===== config.mk =====
export PLATFORM = ihp-sg13g2
export DESIGN_NAME = jt1942_sdram_arb_flat
export DESIGN_NICKNAME = d
export VERILOG_FILES = /design/src/rtl/jt1942_sdram_arb_if.sv /design/src/rtl/jt1942_sdram_arb.sv /design/src/flat_wrapper.sv
export SDC_FILE = /design/constraint.sdc
export NUM_CORES = 1
export LEC_CHECK = 0
export BUFFER_PORTS_ARGS = -buffer_cell sg13g2_buf_1
export CAP_MARGIN = 0
export CORE_UTILIZATION = 40
export DETAILED_ROUTE_END_ITERATION = 10
export GPL_ROUTABILITY_DRIVEN = 1
export PLACE_DENSITY_LB_ADDON = 0.15
export REMOVE_ABC_BUFFERS = 1
export SYNTH_ARGS = -nofsm -noshare
export SYNTH_HDL_FRONTEND = slang
export SYNTH_SLANG_ARGS = --single-unit

===== constraint.sdc =====
create_clock -name clk -period 4.67 [get_ports clk]
set_input_delay 0.467 -clock clk [delete_from_list [all_inputs] [get_ports clk]]
set_output_delay 0.467 -clock clk [all_outputs]
set_load 0.03 [all_outputs]

===== src/rtl/jt1942_sdram_arb_if.sv =====
// rtl/jt1942_sdram_arb_if.sv - SDRAM read/refresh bus between the ROM arbiter and the SDRAM controller
interface jt1942_sdram_arb_if;
    logic        sdram_re;
    logic [21:0] sdram_addr;
    logic        autorefresh;
    logic [15:0] data_read;

    modport master (
        output sdram_re,
        output sdram_addr,
        output autorefresh,
        input  data_read
    );

    modport slave (
        input  sdram_re,
        input  sdram_addr,
        input  autorefresh,
        output data_read
    );
endinterface


===== src/rtl/jt1942_sdram_arb.sv =====
// rtl/jt1942_sdram_arb.sv - four-slot cached SDRAM read scheduler with vblank refresh (option: JT1942_ARB_FIXPRIO_EN)
module jt1942_sdram_arb #(
    parameter int RD_LAT  = 4,
    parameter int REF_LAT = 6,
    parameter int REF_MAX = 8
) (
    input  logic        clk,
    input  logic        rst,
    input  logic        downloading,
    input  logic        LVBL,
    input  logic [21:0] addr0,
    input  logic [21:0] addr1,
    input  logic [21:0] addr2,
    input  logic [21:0] addr3,
    input  logic [3:0]  cs,
    output logic [15:0] dout0,
    output logic [15:0] dout1,
    output logic [15:0] dout2,
    output logic [15:0] dout3,
    output logic [3:0]  ok,
    jt1942_sdram_arb_if.master sdram
);

    localparam int CW = $clog2(REF_MAX + 2);

    typedef enum logic [1:0] {IDLE, WAIT, REF} state_t;

    state_t        state, state_nx;
    logic [21:0]   addr_a [4];
    logic [21:0]   tag    [4];
    logic [15:0]   data   [4];
    logic [3:0]    valid;
    logic [3:0]    pending;
    logic [3:0]    cnt;
    logic [1:0]    gnt;
    logic [1:0]    sel;
    logic [1:0]    idx;
    logic [1:0]    start;
    logic          found;
    logic [CW-1:0] ref_cnt;
    logic          lvbl_l;
    logic          take_gnt;
    logic          take_ref;
    logic          capture;
    logic          ref_end;
`ifndef JT1942_ARB_FIXPRIO_EN
    logic [1:0]    rr;
`endif

    assign addr_a[0] = addr0;
    assign addr_a[1] = addr1;
    assign addr_a[2] = addr2;
    assign addr_a[3] = addr3;

    assign dout0 = data[0];
    assign dout1 = data[1];
    assign dout2 = data[2];
    assign dout3 = data[3];

    // A slot hits when its cached tag is valid and matches the live address
    always_comb begin
        pending = '0;
        ok      = '0;
        for (int i = 0; i < 4; i++) begin
            pending[i] = cs[i] & (~valid[i] | (addr_a[i] != tag[i]));
            ok[i]      = cs[i] & valid[i] & (addr_a[i] == tag[i]);
        end
    end

`ifdef JT1942_ARB_FIXPRIO_EN
    assign start = 2'd0;
`else
    assign start = rr;
`endif

    // First pending slot, scanning upward from the search start and wrapping
    always_comb begin
        sel   = '0;
        found = 1'b0;
        idx   = '0;
        for (int k = 0; k < 4; k++) begin
            idx = start + 2'(k);
            if (!found && pending[idx]) begin
                sel   = idx;
                found = 1'b1;
            end
        end
    end

    // State register
    always_ff @(posedge clk or posedge rst) begin
        if (rst) state <= IDLE;
        else     state <= state_nx;
    end

    // Next-state decode; reads win over refresh, nothing starts while downloading
    always_comb begin
        state_nx = state;
        take_gnt = 1'b0;
        take_ref = 1'b0;
        capture  = 1'b0;
        ref_end  = 1'b0;
        case (state)
            IDLE: begin
                if (!downloading) begin
                    if (found) begin
                        take_gnt = 1'b1;
                        state_nx = WAIT;
                    end else if (!LVBL && ref_cnt < CW'(REF_MAX)) begin
                        take_ref = 1'b1;
                        state_nx = REF;
                    end
                end
            end
            WAIT: begin
                if (cnt == 4'd0) begin
                    capture  = 1'b1;
                    state_nx = IDLE;
                end
            end
            REF: begin
                // Ending on the count of one keeps autorefresh high for exactly REF_LAT cycles
                if (cnt <= 4'd1) begin
                    ref_end  = 1'b1;
                    state_nx = IDLE;
                end
            end
            default: state_nx = IDLE;
        endcase
    end

    // Tags, cached words, bus outputs, counters and refresh bookkeeping
    always_ff @(posedge clk or posedge rst) begin
        if (rst) begin
            sdram.sdram_re    <= 1'b0;
            sdram.sdram_addr  <= '0;
            sdram.autorefresh <= 1'b0;
            cnt               <= '0;
            gnt               <= '0;
            valid             <= '0;
            ref_cnt           <= '0;
            lvbl_l            <= 1'b1;
`ifndef JT1942_ARB_FIXPRIO_EN
            rr                <= '0;
`endif
            for (int i = 0; i < 4; i++) begin
                tag[i]  <= '0;
                data[i] <= '0;
            end
        end else begin
            sdram.sdram_re <= take_gnt;
            lvbl_l         <= LVBL;
            if (state == IDLE && downloading) valid <= '0;
            if (state != IDLE && cnt != 4'd0) cnt <= cnt - 4'd1;
            if (take_gnt) begin
                // The tag is not trusted until its data has been captured
                tag[sel]         <= addr_a[sel];
                valid[sel]       <= 1'b0;
                gnt              <= sel;
                sdram.sdram_addr <= addr_a[sel];
                cnt              <= 4'(RD_LAT);
            end
            if (take_ref) begin
                sdram.autorefresh <= 1'b1;
                cnt               <= 4'(REF_LAT);
            end
            if (capture) begin
                data[gnt]  <= sdram.data_read;
                valid[gnt] <= 1'b1;
`ifndef JT1942_ARB_FIXPRIO_EN
                rr         <= gnt + 2'd1;
`endif
            end
            if (ref_end) sdram.autorefresh <= 1'b0;
            if (LVBL && !lvbl_l)  ref_cnt <= '0;
            else if (take_ref)    ref_cnt <= ref_cnt + CW'(1);
        end
    end

endmodule


===== src/flat_wrapper.sv =====
// flat-port wrapper written by rule: the top's interface ports become plain ports
module jt1942_sdram_arb_flat 
#(
    parameter int RD_LAT  = 4,
    parameter int REF_LAT = 6,
    parameter int REF_MAX = 8
)
  (clk, rst, downloading, LVBL, addr0, addr1, addr2, addr3, cs, dout0, dout1, dout2, dout3, ok, sdram_sdram_re, sdram_sdram_addr, sdram_autorefresh, sdram_data_read);
  jt1942_sdram_arb_if sdram_i ();
  input  logic clk;
  input  logic rst;
  input  logic downloading;
  input  logic LVBL;
  input  logic [21:0] addr0;
  input  logic [21:0] addr1;
  input  logic [21:0] addr2;
  input  logic [21:0] addr3;
  input  logic [3:0] cs;
  output logic [15:0] dout0;
  output logic [15:0] dout1;
  output logic [15:0] dout2;
  output logic [15:0] dout3;
  output logic [3:0] ok;
  output wire logic [$bits(sdram_i.sdram_re)-1:0] sdram_sdram_re;
  output wire logic [$bits(sdram_i.sdram_addr)-1:0] sdram_sdram_addr;
  output wire logic [$bits(sdram_i.autorefresh)-1:0] sdram_autorefresh;
  input wire logic [$bits(sdram_i.data_read)-1:0] sdram_data_read;
  assign sdram_sdram_re = sdram_i.sdram_re;
  assign sdram_sdram_addr = sdram_i.sdram_addr;
  assign sdram_autorefresh = sdram_i.autorefresh;
  assign sdram_i.data_read = sdram_data_read;
  jt1942_sdram_arb #(.RD_LAT(RD_LAT), .REF_LAT(REF_LAT), .REF_MAX(REF_MAX)) u_core (.clk(clk), .rst(rst), .downloading(downloading), .LVBL(LVBL), .addr0(addr0), .addr1(addr1), .addr2(addr2), .addr3(addr3), .cs(cs), .dout0(dout0), .dout1(dout1), .dout2(dout2), .dout3(dout3), .ok(ok), .sdram(sdram_i));
endmodule

---- Yosys cells after proc, flatten, opt, wreduce, memory -nomap -nowiden ----
Cells that the tools add are included.
storage, ports and cells
  output and inout port bits .............. 92
  flip-flop bits (word level) ............. 195
  bits of input ports ..................... 112
operators by class
  multiplexer cells ....................... 56
  add/subtract/negate cells ............... 6
  $lt $le $gt $ge ......................... 14
  equal/unequal tests ..................... 14
  bitwise operators ....................... 25
  reductions and logical operators ........ 24
operators with widths
  cell                                                                           count
  88-bit bitwise mux                                                             1
  22-bit equality test                                                           4
  22-bit != test                                                                 4
  22-bit two-way mux                                                             3
  64-bit bitwise mux                                                             1
  22-bit binary-select mux with 2-bit select                                     1
  22-bit demux with 2-bit select                                                 1
  16-bit demux with 2-bit select                                                 1
  4-bit two-way mux                                                              8
  1-bit two-way mux                                                              23
  2-bit by 3-bit less-than comparator with 1-bit output (second input constant)  6
  2-bit two-way mux                                                              9
  16-bit two-way mux                                                             1
  1-bit AND                                                                      12
  1-bit logical AND                                                              11
  1-bit binary-select mux with 2-bit select                                      4
  3-bit greater-or-equal comparator (second input constant)                      2
  3-bit by 1-bit less-than comparator with 1-bit output (second input constant)  2
  2-bit inverter with 3-bit output                                               2
  2-bit case mux with 3 select lines                                             1
  2-bit nonzero test                                                             3
  1-bit zero test                                                                5
  2-bit by 1-bit adder with 2-bit output (second input constant)                 2
  2-bit adder (second input constant)                                            2
  other kinds (21)                                                               30

---- Longest topological paths before layout ----
Gate-level depths: netlist of the first run.
  depth after elaboration ................. 24
  gate-level depth with buffers ........... 11

---- Least setup slack after synthesis of the first run ----
OpenSTA, ideal clock, no wires.
  kind .................................... input-to-reg
  start point ............................. input port addr0[2]
  end point ............................... register u_core.tag[23] (netlist bit)
  required time ........................... 4.552 ns
  setup slack ............................. 2.663 ns
  arrival time ............................ 1.889 ns
  cell stages on the path ................. 11
  setup time .............................. 0.118 ns
  path through ............................ xor2_1 -> or4_1 -> nor4_1 -> a21oi_1 -> a221oi_1 -> o21ai_1 -> buf_1 -> nand2b_1 -> buf_4 -> buf_8 -> mux2_1
between the ends
  cells in the longest elaborated chain, start to end .. 21
RTL lines
  what                                                                                                                              line                     text
  from (decl)                                                                                                                       flat_wrapper.sv:14       input logic [21:0] addr0;
  22-bit != test (*)                                                                                                                jt1942_sdram_arb.sv:65   pending[i] = cs[i] & (~valid[i] | (addr_a[i] != tag[i]));
  1-bit OR (*)                                                                                                                      jt1942_sdram_arb.sv:65
  1-bit AND (*)                                                                                                                     jt1942_sdram_arb.sv:65
  1-bit binary-select mux with 2-bit select                                                                                         jt1942_sdram_arb.sv:83   if (!found && pending[idx]) begin
  1-bit two-way mux (not written as such)                                                                                           jt1942_sdram_arb.sv:83
  1-bit two-way mux                                                                                                                 jt1942_sdram_arb.sv:83
  1-bit zero test                                                                                                                   jt1942_sdram_arb.sv:83
  1-bit logical AND                                                                                                                 jt1942_sdram_arb.sv:83
  [5 not listed]                                                                                                                    n/a
  1-bit logical AND                                                                                                                 jt1942_sdram_arb.sv:83
  2-bit two-way mux                                                                                                                 jt1942_sdram_arb.sv:83
  2-bit inverter with 3-bit output (not written as such)                                                                            jt1942_sdram_arb.sv:157  tag[sel] <= addr_a[sel];
  3-bit greater-or-equal comparator (not written as such) or 3-bit by 1-bit less-than comparator with 1-bit output (tied branches)  jt1942_sdram_arb.sv:157
  1-bit logical AND (not written as such)                                                                                           jt1942_sdram_arb.sv:157
  22-bit two-way mux (not written as such)                                                                                          jt1942_sdram_arb.sv:157
  22-bit demux with 2-bit select                                                                                                    jt1942_sdram_arb.sv:157
  88-bit bitwise mux                                                                                                                jt1942_sdram_arb.sv:157
  to (signal, indexed assignment)                                                                                                   jt1942_sdram_arb.sv:157
  to (decl)                                                                                                                         jt1942_sdram_arb.sv:30   logic [21:0] tag [4];
Mark *: on every way between the ends. The rest lies on a longest branch, timed or not. The select of a mux whose other input is x is not followed.
A chain may end at the register's enable or synchronous reset.

---- Final worst setup path of the first run ----
  start point ............................. register u_core.tag[12] (netlist bit)
  end point ............................... register u_core.tag[36] (netlist bit)
between the ends
  cells in the longest elaborated chain, start to end .. 21
RTL lines
  what                                                                                                                              line
  22-bit != test (*)                                                                                                                jt1942_sdram_arb.sv:65
  1-bit OR (*)                                                                                                                      jt1942_sdram_arb.sv:65
  1-bit AND (*)                                                                                                                     jt1942_sdram_arb.sv:65
  1-bit binary-select mux with 2-bit select                                                                                         jt1942_sdram_arb.sv:83
  1-bit two-way mux (not written as such)                                                                                           jt1942_sdram_arb.sv:83
  1-bit two-way mux                                                                                                                 jt1942_sdram_arb.sv:83
  1-bit zero test                                                                                                                   jt1942_sdram_arb.sv:83
  1-bit logical AND                                                                                                                 jt1942_sdram_arb.sv:83
  [5 not listed]                                                                                                                    n/a
  1-bit logical AND                                                                                                                 jt1942_sdram_arb.sv:83
  2-bit two-way mux                                                                                                                 jt1942_sdram_arb.sv:83
  2-bit inverter with 3-bit output (not written as such)                                                                            jt1942_sdram_arb.sv:157
  3-bit greater-or-equal comparator (not written as such) or 3-bit by 1-bit less-than comparator with 1-bit output (tied branches)  jt1942_sdram_arb.sv:157
  1-bit logical AND (not written as such)                                                                                           jt1942_sdram_arb.sv:157
  22-bit two-way mux (not written as such)                                                                                          jt1942_sdram_arb.sv:157
  22-bit demux with 2-bit select                                                                                                    jt1942_sdram_arb.sv:157
  88-bit bitwise mux                                                                                                                jt1942_sdram_arb.sv:157
Marked as above.

==> flow_summary.json, run 1 <==
{
  "die_x_um": 241.9,
  "grt_pass1_vias": 7159,
  "clkTransAtPathRegs_ps": 30,
  "numCtsBuffers": 49,
  "cts_root_buffer": "buf_8",
  "cpMaxStageDelayCell": "nand2b_1",
  "max_cap_viol_count": 0,
  "path_buf_inv": 1,
  "reg2reg_from": "u_core.tag[12]$_DFFE_PP0P_",
  "fill_cells": 2362,
  "portBuffers": 203,
  "grtUsageTotal": 0.08858,
  "worstPathArrival_ps": 2950,
  "die_area_um2": 58530,
  "crit_chain": "xor2_1, nor4_1, nand2_1, o21ai_1, o21ai_1, a221oi_1, nand2b_1, buf_1, mux2_1",
  "grt_overflow_total": 0,
  "fin_crit_sh": 0.5776,
  "holdPathEnd": "u_core.ref_cnt[3]$_DFFE_PP0P_",
  "drc_errors": 0,
  "cts_setup_buffers": 0,
  "cpMostUsedCell": "o21ai_1",
  "slew_headroom": 0.7629,
  "ios": 204,
  "yosys.area.top_type": "dfrbpq_1",
  "hold_viol": 0,
  "antenna_found_initial": 0,
  "min-delay-path-class": "flop to flop",
  "fanout_violations": 1,
  "worst-r2r-setup-slack_ps": 1970,
  "cp-end-kind": "flop",
  "finalClockSkew_ps": 7.163,
  "critical_path_class": "flop to flop",
  "multi_input_area_um2": 7154,
  "fin_util": 0.4798,
  "cts_max_path_buffers": 3,
  "cellLeakagePower_uw": 1.504,
  "yosysSeqAreaShare": 0.5577,
  "wl_per_cell_um": 39.32,
  "worst_pin_slew_ps": 594.4,
  "ys.flop_type": "dfrbpq_1",
  "min-delay-start": "u_core.ref_cnt[3]$_DFFE_PP0P_",
  "r2r-end": "u_core.tag[36]$_DFFE_PP0P_",
  "cts_hold_buf": 0,
  "core_area_um2": 42130,
  "postCtsResizedCells": 0,
  "clock_latency_ps": 370,
  "nets": 1103,
  "fmax_ghz": 0.3707,
  "status": "finished, violations left",
  "cp_slowest_stage_delay_ps": 410,
  "seq_area_um2": 9553,
  "yosysWarnings": 1,
  "fp-row-count": 54,
  "detailed_place.area_um2": 18690,
  "drt-total-wl_mm": 39.01,
  "cp_top_family": "simple AND/OR/NAND/NOR gates",
  "p_total_uw": 7262,
  "cts_tree": "done",
  "finalSetupViolations": 0,
  "dpl.hpwl_mm": 31.54,
  "p_per_area_nw_per_um2": 359.3,
  "synth.most_common_cell": "dfrbpq_1",
  "postLayoutCellArea_um2": 20210,
  "start_kind": "flop",
  "synth_area_leaders": "dfrbpq_1 (56%), mux2_1 (19%), xnor2_1 (5.3%)",
  "gp_congestion": 0.5319,
  "diodes": 0,
  "crit_path_max_fanout": 8,
  "vias_per_cell": 6.401,
  "area_delta_synth_final_pct": 18.01,
  "cts_sinks": 195,
  "fin_crit_ps": 2698,
  "ant_nets": 0,
  "synth_common_cells": "dfrbpq_1 (195), mux2_1 (177), xnor2_1 (62), nand4_1 (30), xor2_1 (26)",
  "firstDrtPassIters": 4,
  "drive_gt1_frac": 0.06250,
  "worstPathRequired_ps": 4920,
  "synth_area_um2": 17130,
  "synth_top_area_frac": 0.5577,
  "fin_setup_tns_ps": 0,
  "floorplan.die.height_um": 241.9,
  "netlist_instances": 710,
  "nWellTaps": 0,
  "peakVddDrop_mv": 2.398,
  "violations": "max-fanout violations",
  "avgSynthCellArea_um2": 24.12,
  "initial_core_util": 0.4065,
  "maxSlewViolCount": 0,
  "reg2reg_depth": 9,
  "h-tree-depth": 5,
  "ys_seq_elements": 195,
  "ys_types": 33,
  "vias": 6350,
  "grt_max_degree": 17,
  "rsz0062_at_grt": "false",
  "grt_pass1_wl_mm": 57.04,
  "min_path_cells": 2,
  "drt_iter0_markers": 275
}
[state kept, by name (all words and copies together) (netlist names)]
name                      count
u_core.valid                  4
u_core.tag                   88
u_core.dout0                 16
u_core.dout1                 16
u_core.rr                     2
u_core.ref_cnt                4
u_core.cnt                    4
u_core.dout3                 16
u_core.state                  2
u_core.sdram.sdram_addr      22
u_core.lvbl_l                 1
u_core.sdram.sdram_re         1
u_core.gnt                    2
u_core.sdram.autorefresh      1
u_core.dout2                 16
[metal layers]
layer | wire [µm] | share of wire | track usage | vias to the layer above
Metal5 | 55 | 0.0014 | 0 | -
Metal4 | 477 | 0.012 | 0 | 10
Metal3 | 19600 | 0.50 | 0.1590 | 56
Metal2 | 18880 | 0.48 | 0.1983 | 2974
Metal1 | - | - | - | 3310
[cell type report]
type,instances,share of cell area
sequential,195,0.4726
multi-input combinational,468,0.3540
timing repair buffer,263,0.09443
clock buffer,49,0.07442
inverter,14,0.003770
clock inverter,3,0.0008079
[metrics by stage]
stage | worst slack, ps | hold WS [ps] | cells
2_1_floorplan | 688.0 | 264.2 | 677
3_3_place_gp | 1723 | 278.2 | 940
3_5_place_dp | 1707 | 280.3 | 940
4_1_cts | 2032 | 269.1 | 992
5_1_grt | 1748 | 282.8 | 992
6_report | 1972 | 288.8 | 992
[worst reg2reg max path: cells and delay by family, from the launching register on]
family | cells | stage delay, ps
buf+inv | 1 | 280
mux | 1 | 190
flops | 1 | 200
compound gates | 3 | 840
xor+xnor | 1 | 200
simple gates | 3 | 890
[logic make-up (layout without fill, tap and decap cells)]
group	Yosys count	count (layout)	share of synthesized area
compound gates	42	42	0.02542
buf+inv	47	329	0.02458
simple gates	140	140	0.08348
mux	198	198	0.2342
xor+xnor	88	88	0.07458
flops	195	195	0.5577
[power by group]
group	internal [µW]	total, µW	switching [µW]
sequential	3350	3660	310
combinational	952	2060	1110
clock	1020	1540	520
total	5320	7260	1940
[layout by cell type, fill, tap and decap left out, drive strengths merged, types with 15 or more instances in the layout]
cell type  count
a21oi         16
buf          312
dfrbpq       195
inv           17
mux2         177
mux4          21
nand2         17
nand2b        15
nand4         30
nor2          21
xnor2         62
xor2          26
[how the worst max path moves through the flow]
stage,depth (start not counted),slack (ps),endpoint,startpoint
4_1_cts,9,2030,u_core.tag[36]$_DFFE_PP0P_,u_core.tag[12]$_DFFE_PP0P_
2_1_floorplan,1,690,u_core.cnt[0]$_DFFE_PP0P_,rst
3_3_place_gp,10,1720,u_core.tag[23]$_DFFE_PP0P_,addr3[12]
6_report,9,1970,u_core.tag[36]$_DFFE_PP0P_,u_core.tag[12]$_DFFE_PP0P_
3_5_place_dp,10,1710,u_core.tag[23]$_DFFE_PP0P_,addr3[12]
5_1_grt,9,1750,u_core.tag[36]$_DFFE_PP0P_,u_core.tag[12]$_DFFE_PP0P_
(Power assumes the default switching activity.)
==> run 2: changes to the inputs <==
clock period = 2.2 ns   (was 4.67 ns; I/O delays follow)
==> run 2 against run 1 <==
  * The run still ends with max-fanout violations unresolved
  * Via count increased by 4.2%
  * Clock skew rose by 7.3 ps
  * Utilization increased by 1.4 points
  * Count of clock-buffer cells in the layout unchanged
  * Critical path depth increased by 2
  * Final cell count rose by 4.0%
  * Design area rose by 2.9%
  * Total power grew 110%
  * Register-to-register slack lost 1800 ps
  * Combinational power up 120%
==> flow_summary.json, run 2 (synthesis gave the netlist of run 1 again) <==
{
  "finalSetupViolations": 0,
  "area_delta_synth_final_pct": 21.43,
  "final_common_cell": "buf_1",
  "diodes": 0,
  "nWellTaps": 0,
  "fp-row-count": 54,
  "cp-end-kind": "flop",
  "p_per_area_nw_per_um2": 749.3,
  "floorplan.die.height_um": 241.9,
  "reg2reg_from": "u_core.tag[86]$_DFFE_PP0P_",
  "cp_slowest_stage_delay_ps": 230,
  "finalClockSkew_ps": 14.47,
  "grt_pass1_vias": 7384,
  "clkTransAtPathRegs_ps": 30,
  "grt_pass1_wl_mm": 58.41,
  "grtUsageTotal": 0.09067,
  "routedLengthmetal2_mm": 19.72,
  "cts_hold_buf": 0,
  "cp_top_family": "simple AND/OR/NAND/NOR gates",
  "vias_per_cell": 6.410,
  "slew_headroom": 0.8437,
  "metal4WireLength_um": 519,
  "holdPathEnd": "u_core.lvbl_l$_DFF_PP1_",
  "cts_root_buffer": "buf_8",
  "largest_reg_flops": 88,
  "rsz0062_at_grt": "false",
  "cts_max_path_buffers": 3,
  "postCtsResizedCells": 0,
  "p_total_uw": 15580,
  "final_cell_mix": "buf_1 (270), dfrbpq_1 (195), mux2_1 (177)",
  "path_buf_inv": 3,
  "cts_setup_buffers": 0,
  "antenna_found_initial": 0,
  "gp_congestion": 0.5306,
  "status": "finished, violations left",
  "ios": 204,
  "largest_register": "u_core.tag",
  "worst-r2r-setup-slack_ps": 150,
  "critical_path_class": "flop to flop",
  "min-delay-start": "LVBL",
  "maxSlewViolCount": 0,
  "drive_gt1_frac": 0.09205,
  "cpMaxStageDelayCell": "xnor2_1",
  "min-delay-path-class": "input port to flop",
  "fanout_violations": 1,
  "firstDrtPassIters": 4,
  "initial_core_util": 0.4065,
  "fin_crit_ps": 2051,
  "die_x_um": 241.9,
  "worstPathRequired_ps": 2450,
  "ant_nets": 0,
  "fmax_ghz": 0.4877,
  "numCtsBuffers": 49,
  "min_path_cells": 2,
  "drt_iter0_markers": 276,
  "detailed_place.area_um2": 19280,
  "grt_overflow_total": 0,
  "worstPathArrival_ps": 2300,
  "postLayoutCellArea_um2": 20800,
  "start_kind": "flop",
  "r2r-end": "u_core.tag[55]$_DFFE_PP0P_",
  "peakVddDrop_mv": 10.34,
  "violations": "max-fanout violations",
  "die_area_um2": 58530,
  "grt_max_degree": 17,
  "worst_pin_slew_ps": 391.8,
  "fin_crit_sh": 0.9321,
  "drc_errors": 0,
  "reg2reg_depth": 11,
  "cts_sinks": 195,
  "nets": 1143,
  "crit_chain": "xnor2_1, nand3b_1, nor4_2, a21oi_2, buf_1, nor2_1, nor2_1, nor4_2, buf_2, buf_8, mux2_1",
  "vias": 6615,
  "max_cap_viol_count": 0,
  "hold_viol": 0,
  "reg_top3": "u_core.tag (88), u_core.sdram.sdram_addr (22)",
  "wl_per_cell_um": 38.82,
  "wl_metal3_mm": 19.82,
  "cellLeakagePower_uw": 1.481,
  "portBuffers": 203,
  "h-tree-depth": 5,
  "dpl.hpwl_mm": 32.46,
  "drt-total-wl_mm": 40.06,
  "clock_latency_ps": 380,
  "cts_tree": "done",
  "crit_path_max_fanout": 8,
  "core_area_um2": 42130
}
[run 2: changes by cell type in the layout (fill, tap and decap cells not counted)]
cell	before	now
buf_8	33	43
buf_1	263	270
buf_16	16	17
buf_2	0	12
buf_4	0	10
[run 2: worst reg2reg max path, stage delays in order, from the launching register on]
cell	delay [ps]
dfrbpq_1	190
xnor2_1	230
nand3b_1	160
nor4_2	200
a21oi_2	100
buf_1	160
nor2_1	130
nor2_1	70
nor4_2	180
buf_2	210
buf_8	130
mux2_1	160
[run 2: routing by layer]
metal | global-route usage | vias to the layer above | part of all wire
Metal1 | - | 3394 | -
Metal4 | 0.0004483 | 0 | 0.013
Metal3 | 0.1605 | 64 | 0.49
Metal5 | 0 | - | 0
Metal2 | 0.2054 | 3157 | 0.49
[run 2: area by class of cell]
cell class | instances | area, µm²
Timing Repair Buffer | 303 | 2495
Multi-Input combinational cell | 468 | 7154
Inverter | 14 | 76.20
Sequential cell | 195 | 9553
Clock buffer | 49 | 1504
Clock inverter | 3 | 16.33
Fill cell | 2325 | 21330
[run 2: stage by stage]
step	setup WS [ps]	TNS, ps	utilization	cells	hold slack [ps]
finish	149.5	0	0.4937	1032	45.79
global route	0.2829	0	0.4937	1032	35.21
CTS	150.2	0	0.4937	1032	26.52
detailed placement	44.76	0	0.4576	980	286.6
global placement	33.76	0	0.4576	980	279.0
floorplan	-1535	-327980	-	677	264.2
[run 2: how the worst max path moves through the flow]
stage | start | slack [ps] | cells past startpoint | end
floorplan | rst | -1530 | 1 | u_core.cnt[0]$_DFFE_PP0P_
CTS | u_core.tag[60]$_DFFE_PP0P_ | 150 | 11 | u_core.tag[69]$_DFFE_PP0P_
global route | u_core.tag[87]$_DFFE_PP0P_ | 0.3 | 11 | u_core.tag[55]$_DFFE_PP0P_
detailed placement | addr0[21] | 40 | 12 | u_core.tag[55]$_DFFE_PP0P_
global placement | addr1[16] | 30 | 12 | u_core.tag[30]$_DFFE_PP0P_
finish | u_core.tag[86]$_DFFE_PP0P_ | 150 | 11 | u_core.tag[55]$_DFFE_PP0P_
[run 2: report_power, final]
group | internal [µW] | switching [µW] | total, µW
clock | 2160 | 1110 | 3270
combinational | 2150 | 2390 | 4530
sequential | 7110 | 670 | 7780
total | 11400 | 4160 | 15600
==> run 3: changes to the inputs <==
REMOVE_ABC_BUFFERS = not set   (was 1)
==> run 3 against run 2 <==
  * The flow still finishes with violations (max-fanout violations)
  * First-iteration DRC count up 29%
  * Routed wire length up 0.21%
  * Final cell count up 0.19%
  * Count of clock-buffer cells in the layout unchanged
  * Sequential power about the same
  * Sequential share of layout area down 0.32 points
  * Total power up 0.22%
  * Global-route usage about the same
  * Worst setup slack worse by 7.3 ps
  * Sequential cell count unchanged
  * Largest cell class unchanged
  * Highest routed layer unchanged
==> flow_summary.json, run 3 (synthesis gave the netlist of run 1 again) <==
{
  "status": "finished, violations left",
  "dp.cells": 980,
  "postLayoutCellArea_um2": 20950,
  "r2r-end": "u_core.tag[15]$_DFFE_PP0P_",
  "stdcell_count": 1034,
  "fin_crit_sh": 0.9354,
  "drt-total-wl_mm": 40.15,
  "cts_tree": "done",
  "nets": 1145,
  "diodes": 0,
  "finalClockSkew_ps": 7.685,
  "detailed_place.area_um2": 19390,
  "fmax_ghz": 0.4859,
  "worst_pin_slew_ps": 560.7,
  "drt_iter0_markers": 357,
  "grtUsageTotal": 0.09115,
  "fin_crit_ps": 2058,
  "reg_top3": "u_core.tag (88), u_core.sdram.sdram_addr (22)",
  "clkTransAtPathRegs_ps": 30,
  "start_kind": "flop",
  "grt_max_degree": 17,
  "cts_max_path_buffers": 3,
  "grt_overflow_total": 0,
  "max_cap_viol_count": 0,
  "holdPathEnd": "u_core.lvbl_l$_DFF_PP1_",
  "peakVddDrop_mv": 7.977,
  "core_area_um2": 42130,
  "postCtsResizedCells": 0,
  "fin_setup_tns_ps": 0,
  "fanout_violations": 1,
  "seq_power_share": 0.498,
  "fp-row-count": 54,
  "die_area_um2": 58530,
  "maxSlewViolCount": 0,
  "vias_per_cell": 6.462,
  "min_path_cells": 2,
  "power.switching_uw": 4143,
  "firstDrtPassIters": 4,
  "wl_per_cell_um": 38.83,
  "drive_gt1_frac": 0.09768,
  "portBuffers": 203,
  "numCtsBuffers": 49,
  "nWellTaps": 0,
  "clock_latency_ps": 380,
  "worstPathArrival_ps": 2310,
  "fill_cells": 2273,
  "final_common_cell": "buf_1",
  "cellLeakagePower_uw": 1.482,
  "p_per_area_nw_per_um2": 745.7,
  "cp-end-kind": "flop",
  "critical_path_class": "flop to flop",
  "min-delay-path-class": "input port to flop",
  "die_x_um": 241.9,
  "reg2reg_depth": 10,
  "cts_root_buffer": "buf_8",
  "final_cell_mix": "buf_1 (267), dfrbpq_1 (195), mux2_1 (177)",
  "violations": "max-fanout violations",
  "vias": 6682,
  "worst-r2r-setup-slack_ps": 140,
  "crit_path_max_fanout": 8,
  "largest_register": "u_core.tag",
  "comb_power_share": 0.292,
  "clkPwrFrac": 0.210,
  "worstPathRequired_ps": 2450,
  "floorplan.die.height_um": 241.9,
  "hold_viol": 0,
  "finalSetupViolations": 0,
  "slew_headroom": 0.7764,
  "power_switching_share": 0.2653,
  "reg2reg_from": "u_core.tag[75]$_DFFE_PP0P_",
  "ant_nets": 0,
  "gp_congestion": 0.5602,
  "initial_core_util": 0.4065,
  "grt_pass1_vias": 7450,
  "grt_pass1_wl_mm": 58.51,
  "area_delta_synth_final_pct": 22.29,
  "ios": 204,
  "p_total_uw": 15620,
  "min-delay-start": "LVBL",
  "largest_reg_flops": 88,
  "drc_errors": 0,
  "dpl.hpwl_mm": 32.68,
  "rsz0062_at_grt": "false",
  "syn_nets": 822,
  "p_int_uw": 11470,
  "h-tree-depth": 5,
  "antenna_found_initial": 0,
  "cts_sinks": 195
}
[run 3: cell count changes in the layout (fill, tap and decap cells not counted)]
cell,delta
inv_1,-1
buf_8,+7
buf_4,-3
buf_1,-3
buf_16,+1
inv_2,+1
[run 3: what timing repair did]
| item | in CTS | in global routing |
|---|---|---|
| endpoints found under the setup margin | 0 | 20 |
| hold buffers | 0 | 0 |
| setup buffers | 0 | 2 |
[run 3: how the worst max path moves through the flow]
stage | slack (ps) | start | end | depth (start not counted)
floorplan | 90 | rst | u_core.cnt[0]$_DFFE_PP0P_ | 1
global placement | 30 | addr1[18] | u_core.tag[86]$_DFFE_PP0P_ | 10
detailed placement | 20 | addr1[18] | u_core.tag[71]$_DFFE_PP0P_ | 10
CTS | 100 | u_core.tag[62]$_DFFE_PP0P_ | u_core.tag[76]$_DFFE_PP0P_ | 9
global route | 10 | u_core.tag[62]$_DFFE_PP0P_ | u_core.tag[31]$_DFFE_PP0P_ | 9
finish | 140 | u_core.tag[75]$_DFFE_PP0P_ | u_core.tag[15]$_DFFE_PP0P_ | 10
[run 3: layout make-up]
cell class,instances,area [µm²],share of cell area
Multi-Input combinational cell,468,7154,0.3416
Clock buffer,49,1504,0.07181
Clock inverter,3,16.33,0.0007796
Sequential cell,195,9553,0.4561
Inverter,14,78.02,0.003725
Timing Repair Buffer,305,2640,0.1260
[run 3: power by group through the flow]
stage	logic, µW	clock network, µW	registers, µW
6_report	4560	3290	7770
5_1_grt	4900	3460	7920
4_1_cts	4600	3320	7800
3_5_place_dp	4580	0	7820
3_3_place_gp	4560	0	7820
2_1_floorplan	2500	0	8370
[run 3: worst max-delay path, stage by stage, from the launching register on]
cell      delay [ps]
dfrbpq_1         210
xnor2_1          180
nand4_1          170
nor4_2           250
a21oi_2          110
a221oi_1         240
nand2_2          170
buf_2            140
buf_8            100
mux4_1           250
mux2_1           120
[run 3: layer usage]
metal | routed length, µm | global-route usage | vias up
Metal5 | 0 | 0 | -
Metal2 | 18300 | 0.1983 | 3158
Metal4 | 1045 | 0.001718 | 0
Metal1 | - | - | 3404
Metal3 | 20800 | 0.1668 | 120
[run 3: per-stage QoR]
| step | setup WS (ps) | utilization | hold WS [ps] |
|---|---|---|---|
| floorplan | 92.41 | - | 264.2 |
| global placement | 32.08 | 0.4603 | 278.3 |
| detailed placement | 18.26 | 0.4603 | 290.9 |
| CTS | 105.0 | 0.4964 | 23.98 |
| global route | 11.11 | 0.4972 | 29.94 |
| finish | 142.2 | 0.4972 | 44.76 |
